File: src/rtl/alu_cmd_sequencer_pkg.sv
// -----------------------------------------------------------------------------
// alu_cmd_sequencer_pkg
// Shared definitions for the ALU command sequencer:
//   - ALU function select codes (ADD/SUB/MUL/DIV)
//   - default opcode base byte (only bits [7:2] are significant)
//   - sequencer state encoding
//   - the fixed result reported for a divide by zero
//   - a helper that recognises the divide-by-zero case
// -----------------------------------------------------------------------------
package alu_cmd_sequencer_pkg;

    typedef enum logic [1:0] {
        FUN_ADD = 2'b00,
        FUN_SUB = 2'b01,
        FUN_MUL = 2'b10,
        FUN_DIV = 2'b11
    } alu_fun_e;

    localparam logic [7:0]  OPC_BASE_DEFAULT = 8'hA0;
    localparam logic [15:0] DIV0_RESULT      = 16'hFFFF;

    typedef enum logic [2:0] {
        ST_IDLE    = 3'd0,
        ST_GET_A   = 3'd1,
        ST_GET_B   = 3'd2,
        ST_ISSUE   = 3'd3,
        ST_WAIT    = 3'd4,
        ST_SEND_LO = 3'd5,
        ST_SEND_HI = 3'd6
    } state_e;

    // True when the command would divide by zero and must bypass the ALU.
    function automatic logic is_div0(input logic [1:0] fun, input logic [7:0] b);
        return (fun == FUN_DIV) && (b == 8'h00);
    endfunction

endpackage

File: src/rtl/alu_cmd_sequencer.sv
// -----------------------------------------------------------------------------
// alu_cmd_sequencer
// Receives three-byte command frames (opcode, A, B) from a byte receiver,
// issues one operation to an external registered arithmetic unit, waits for
// its result (with timeout) and returns the 16-bit result to a transmitter as
// two bytes, low byte first, using a valid/ready handshake.
//
// Ports
//   i_clk        sole clock, rising edge
//   i_rst_n      synchronous active-low reset
//   i_rx_data    received command byte
//   i_rx_valid   one-cycle strobe qualifying i_rx_data
//   o_alu_a/b    operands to the arithmetic unit
//   o_alu_fun    op select: 00 ADD, 01 SUB, 10 MUL, 11 DIV
//   o_alu_en     one-cycle enable per issued command
//   i_alu_out    registered arithmetic result
//   i_alu_flag   result valid, expected the cycle after o_alu_en
//   o_tx_data    result byte to transmitter
//   o_tx_valid   o_tx_data valid, held until accepted
//   i_tx_ready   transmitter accepts the byte when high with o_tx_valid
//   o_busy       high in every state except IDLE
//   o_err        one-cycle pulse on any error event
// -----------------------------------------------------------------------------
module alu_cmd_sequencer
    import alu_cmd_sequencer_pkg::*;
#(
    parameter int unsigned TIMEOUT_CYCLES = 4,
    parameter logic [7:0]  OPC_BASE       = OPC_BASE_DEFAULT
) (
    input  logic        i_clk,
    input  logic        i_rst_n,
    input  logic [7:0]  i_rx_data,
    input  logic        i_rx_valid,
    output logic [7:0]  o_alu_a,
    output logic [7:0]  o_alu_b,
    output logic [1:0]  o_alu_fun,
    output logic        o_alu_en,
    input  logic [15:0] i_alu_out,
    input  logic        i_alu_flag,
    output logic [7:0]  o_tx_data,
    output logic        o_tx_valid,
    input  logic        i_tx_ready,
    output logic        o_busy,
    output logic        o_err
);

    localparam int TMO_W = (TIMEOUT_CYCLES > 1) ? $clog2(TIMEOUT_CYCLES) : 1;
    localparam logic [TMO_W-1:0] TMO_LAST = TMO_W'(TIMEOUT_CYCLES - 1);

    state_e           r_state;
    logic [7:0]       r_alu_a;
    logic [7:0]       r_alu_b;
    logic [1:0]       r_alu_fun;
    logic             r_alu_en;
    logic [15:0]      r_result;
    logic [TMO_W-1:0] r_tmo;
    logic [7:0]       r_tx_data;
    logic             r_tx_valid;
    logic             r_busy;
    logic             r_err;

    logic w_opc_valid;
    logic w_div0_on_b;   // divide by zero detected while B is arriving
    logic w_div0;        // divide by zero with B already latched

    assign w_opc_valid = (i_rx_data[7:2] == OPC_BASE[7:2]);
    assign w_div0_on_b = is_div0(r_alu_fun, i_rx_data);
    assign w_div0      = is_div0(r_alu_fun, r_alu_b);

    always_ff @(posedge i_clk) begin
        if (!i_rst_n) begin
            r_state    <= ST_IDLE;
            r_alu_a    <= 8'h00;
            r_alu_b    <= 8'h00;
            r_alu_fun  <= 2'b00;
            r_alu_en   <= 1'b0;
            r_result   <= 16'h0000;
            r_tmo      <= '0;
            r_tx_data  <= 8'h00;
            r_tx_valid <= 1'b0;
            r_busy     <= 1'b0;
            r_err      <= 1'b0;
        end else begin
            // Pulsed outputs default low; every error source below only ever
            // sets r_err, so coincident events merge into one pulse.
            r_alu_en <= 1'b0;
            r_err    <= 1'b0;

            case (r_state)
                ST_IDLE: begin
                    if (i_rx_valid) begin
                        if (w_opc_valid) begin
                            r_alu_fun <= i_rx_data[1:0];
                            r_state   <= ST_GET_A;
                            r_busy    <= 1'b1;
                        end else begin
                            r_err <= 1'b1;
                        end
                    end
                end

                ST_GET_A: begin
                    if (i_rx_valid) begin
                        r_alu_a <= i_rx_data;
                        r_state <= ST_GET_B;
                    end
                end

                ST_GET_B: begin
                    if (i_rx_valid) begin
                        r_alu_b <= i_rx_data;
                        r_state <= ST_ISSUE;
                        // Outputs are registered, so the ISSUE-cycle decision
                        // is made here from the incoming B byte: the enable
                        // (or the error pulse) is then visible during ISSUE.
                        if (w_div0_on_b) begin
                            r_err <= 1'b1;
                        end else begin
                            r_alu_en <= 1'b1;
                        end
                    end
                end

                ST_ISSUE: begin
                    if (i_rx_valid) begin
                        r_err <= 1'b1;
                    end
                    if (w_div0) begin
                        r_result   <= DIV0_RESULT;
                        r_tx_data  <= DIV0_RESULT[7:0];
                        r_tx_valid <= 1'b1;
                        r_state    <= ST_SEND_LO;
                    end else begin
                        r_tmo   <= '0;
                        r_state <= ST_WAIT;
                    end
                end

                ST_WAIT: begin
                    if (i_rx_valid) begin
                        r_err <= 1'b1;
                    end
                    if (i_alu_flag) begin
                        r_result   <= i_alu_out;
                        r_tx_data  <= i_alu_out[7:0];
                        r_tx_valid <= 1'b1;
                        r_tmo      <= '0;
                        r_state    <= ST_SEND_LO;
                    end else if (r_tmo == TMO_LAST) begin
                        // Abort: the frame is discarded, nothing is sent.
                        r_err   <= 1'b1;
                        r_tmo   <= '0;
                        r_busy  <= 1'b0;
                        r_state <= ST_IDLE;
                    end else begin
                        r_tmo <= r_tmo + 1'b1;
                    end
                end

                ST_SEND_LO: begin
                    if (i_rx_valid) begin
                        r_err <= 1'b1;
                    end
                    if (i_tx_ready) begin
                        r_tx_data <= r_result[15:8];
                        r_state   <= ST_SEND_HI;
                    end
                end

                ST_SEND_HI: begin
                    if (i_rx_valid) begin
                        r_err <= 1'b1;
                    end
                    if (i_tx_ready) begin
                        r_tx_valid <= 1'b0;
                        r_tx_data  <= 8'h00;
                        r_busy     <= 1'b0;
                        r_state    <= ST_IDLE;
                    end
                end

                default: begin
                    r_tx_valid <= 1'b0;
                    r_busy     <= 1'b0;
                    r_state    <= ST_IDLE;
                end
            endcase
        end
    end

    assign o_alu_a    = r_alu_a;
    assign o_alu_b    = r_alu_b;
    assign o_alu_fun  = r_alu_fun;
    assign o_alu_en   = r_alu_en;
    assign o_tx_data  = r_tx_data;
    assign o_tx_valid = r_tx_valid;
    assign o_busy     = r_busy;
    assign o_err      = r_err;

endmodule

File: config.mk
export PLATFORM = ihp-sg13g2
export DESIGN_NAME = alu_cmd_sequencer
export DESIGN_NICKNAME = d
export VERILOG_FILES = /design/src/rtl/alu_cmd_sequencer_pkg.sv /design/src/rtl/alu_cmd_sequencer.sv
export SDC_FILE = /design/constraint.sdc
export NUM_CORES = 1
export LEC_CHECK = 0
export ABC_CLOCK_PERIOD_IN_PS = 1180
export BUFFER_PORTS_ARGS = -buffer_cell sg13g2_buf_4
export CAP_MARGIN = 5
export CORE_AREA = 18 18 113 116
export CTS_CLUSTER_SIZE = 5
export DETAILED_ROUTE_END_ITERATION = 8
export DIE_AREA = 0 0 131 134
export PLACE_DENSITY_LB_ADDON = 0.2
export SETUP_SLACK_MARGIN = 0.2
export SLEW_MARGIN = 10
export SYNTH_ARGS = -nofsm -noshare
export SYNTH_HDL_FRONTEND = slang
export SYNTH_SLANG_ARGS = --single-unit
File: constraint.sdc
create_clock -name i_clk -period 1.18 [get_ports i_clk]
set_clock_uncertainty 0.15 [all_clocks]
set_input_delay 0.118 -clock i_clk [delete_from_list [all_inputs] [get_ports i_clk]]
set_output_delay 0.118 -clock i_clk [all_outputs]
set_load 0.01 [all_outputs]
==> flow_summary.json <==
{
  "yosysTopAreaCell": "dfrbpq_1",
  "period_needed_ns": 1.29,
  "antenna_found_initial": 0,
  "hold-worst-slack_ns": -0.00530,
  "r2r_cells": 6,
  "power_per_cell_area_nw_per_um2": 446,
  "gp_congestion": 0.507,
  "synthToLayoutAreaGrowth_pct": 52.0,
  "tightest_slew_ns": 0.203,
  "slew_viol_final": 0,
  "boundaryPins": 59,
  "critPathMaxFanout": 8,
  "layout_setup_ws_ns": -0.114,
  "start_kind": "flop",
  "dp.final_hpwl_um": 7260,
  "grt_pass1_wl_um": 15200,
  "max_cap_viol_count": 0,
  "setup_viol": 21,
  "clock_path_buffers": 2,
  "path_buf_inv": 2,
  "outcome": "complete, but fails checks",
  "core-area_um2": 8940,
  "hp-class": "in -> reg",
  "drv_fanout": 0,
  "fin_area_um2": 6580,
  "grt-busiest-layer": "Metal2",
  "dpl_cell_area_um2": 5750,
  "num_vias": 2421,
  "ir_worst_vdd_mv": 5.59,
  "violations": "negative hold slack, negative setup slack",
  "crit_chain": "nor4_2 > buf_1 > and4_1 > a22oi_1 > buf_2 > o21ai_1",
  "synth.distinct_cells": 35,
  "critical_path_class": "reg -> reg",
  "synth.cell_area_um2": 4330,
  "fmax_mhz": 773,
  "preCtsSetupSlack_ns": -0.112,
  "fin_cells": 455,
  "seqCellArea_um2": 2120,
  "p_leak_nw": 195,
  "syn_inst": 270,
  "grt_use_metal4": 0,
  "drc": 0,
  "multi_input_area_um2": 2010,
  "drt_iter0_markers": 152,
  "clock_latency_ns": 0.24,
  "wl_um": 10400,
  "grt.overflow.total": 0,
  "ys_ff_latch": 43,
  "cp.required_ns": 1.13,
  "n_fill_cell": 434,
  "wl_per_cell_um": 22.8,
  "rsz0062_at_grt": "true",
  "die_h_um": 134,
  "synth.area.top_cells": "dfrbpq_1 49%, o21ai_1 9.9%, a21oi_1 5.7%",
  "cts_buffers": 9,
  "final_hold_viol_count": 1,
  "clock-sinks": 43,
  "taps": 0,
  "cts_tree": "done",
  "antennaDiodeCount": 0,
  "metal3_usage": 0.109,
  "ant_nets": 0,
  "synthFlopType": "dfrbpq_1",
  "dp_cells": 404,
  "cts-htree-levels": 3,
  "netlist.area_leader.share": 0.487,
  "synth_warnings": 1,
  "slowest_delay_ns": 0.20,
  "max_slew_margin": 0.919,
  "io_buffers": 58,
  "synth-seq-area-share": 0.487,
  "synth_area_per_cell_um2": 16.0,
  "finalCoreUtilization": 0.736,
  "fin_crit_sh": 1.10,
  "grt_max_degree": 9,
  "grt_pass1_vias": 2412,
  "initial_core_util": 0.484,
  "holdPathStages": 4,
  "yosysMostFrequentCell": "o21ai_1",
  "grt.total_usage": 0.0784,
  "cts_root_buf": "buf_4",
  "cp.depth": 6,
  "finalSetupTns_ns": -1.58,
  "post_synth_most_frequent_cells": "47 x o21ai_1, 43 x dfrbpq_1, 29 x nand2_1",
  "drive_gt1_frac": 0.299,
  "die_x_um": 131,
  "crit_family": "simple AND/OR/NAND/NOR gates",
  "cpMaxStageDelayCell": "dfrbpq_2",
  "drt-vias-per-instance": 5.32,
  "arrival_ns": 1.25,
  "path_clk_slew_ns": 0.05,
  "dieArea_um2": 17600,
  "rows": 25,
  "crit_path_end_kind": "flop",
  "nets": 479,
  "grtUsagemetal2": 0.220,
  "first_pass_iters": 4
}
-- cells in the final DEF (no fill, tap or decap), types with 2 or more instances in the layout --
cell / Yosys / final
o21ai_1: 47 / 47
inv_1: 14 / 18
buf_1: 6 / 40
nor4_2: 3 / 3
nand2_2: 1 / 9
a21oi_2: 8 / 13
nand3b_1: 2 / 2
dfrbpq_1: 43 / 35
a21o_1: 3 / 3
nor2_1: 5 / 4
buf_2: 5 / 14
mux2_1: 10 / 10
and4_1: 2 / 2
dfrbpq_2: 0 / 8
nor2b_1: 6 / 5
or2_1: 2 / 2
dlygate4sd3_1: 0 / 23
nand4_1: 2 / 2
a22oi_1: 3 / 3
nand2_1: 29 / 21
nand2b_1: 8 / 6
nand3_1: 12 / 12
inv_2: 2 / 2
and2_1: 14 / 14
buf_4: 4 / 71
buf_8: 2 / 6
tiehi: 1 / 43
nor2_2: 1 / 2
nand2b_2: 0 / 2
a21oi_1: 27 / 22
-- metrics by stage --
step / hold WS, ns / power [mW]
floorplan: 0.0703 / 2.12
global placement: 0.126 / 2.22
detailed placement: 0.133 / 2.22
CTS: -0.0103 / 2.91
global route: -0.00848 / 3.03
finish: -0.00530 / 2.93
-- sequential cells by signal, indices dropped and copies added, names as in the netlist --
register,flops
r_result,8
o_err,1
o_alu_a,8
o_tx_data,8
r_state,3
r_tmo,2
o_alu_fun,2
o_alu_en,1
o_tx_valid,1
o_alu_b,8
o_busy,1
-- final cells by class --
| class | instances | share of cell area |
|---|---|---|
| Clock buffer | 11 | 0.0221 |
| Clock inverter | 5 | 0.00414 |
| Inverter | 16 | 0.0146 |
| Multi-Input combinational cell | 193 | 0.306 |
| Sequential cell | 43 | 0.322 |
| Tie cell | 43 | 0.0474 |
| Timing Repair Buffer | 144 | 0.284 |
-- per-layer routing --
layer   share of wire  wire [µm]  vias up
Metal5              0          0        -
Metal4          0.037        385        0
Metal3           0.39       4010       66
Metal2           0.58       5990     1065
Metal1              -          -     1290
-- power by group --
part	switching (mW)	internal (mW)	total, mW
Combinational	0.128	0.157	0.285
Clock	0.351	0.312	0.663
Sequential	0.00568	1.98	1.99
-- timing repair --
| item | in CTS | in global routing |
|---|---|---|
| pin swaps | 23 | 21 |
| hold buffers | 18 | 5 |
| endpoints found under the setup margin | 42 | 45 |
| resized for setup | 12 | 27 |
| gates cloned | 0 | 0 |
| endpoints found under the hold margin | 18 | 7 |
| setup buffers | 7 | 5 |
-- worst register-to-register path: stages (launching register included) --
cell and delay [ns]:
dfrbpq_2 0.20, nor4_2 0.17, buf_1 0.12, and4_1 0.17, a22oi_1 0.11, buf_2 0.14
o21ai_1 0.10
-- kinds of logic after synthesis --
group                  after synthesis  synth area share
buffers and inverters               33            0.0658
AND/OR/NAND/NOR                     93             0.199
AO/OA/AOI/OAI                       89             0.202
multiplexers                        10            0.0419
flip-flops                          43             0.487
other                                1           0.00168
XOR/XNOR                             1           0.00335
-- worst paths after layout --
kind                 endpoint  startpoint  slack (ns)
hold / removal       r_tmo[1]  i_alu_flag      -0.005
setup reg to reg  r_result[9]  o_alu_b[4]       -0.11
setup / recovery  r_result[9]  o_alu_b[4]       -0.11
hold reg to reg        o_busy      o_busy        0.14
No activity file was read; power rests on OpenSTA's default activity.
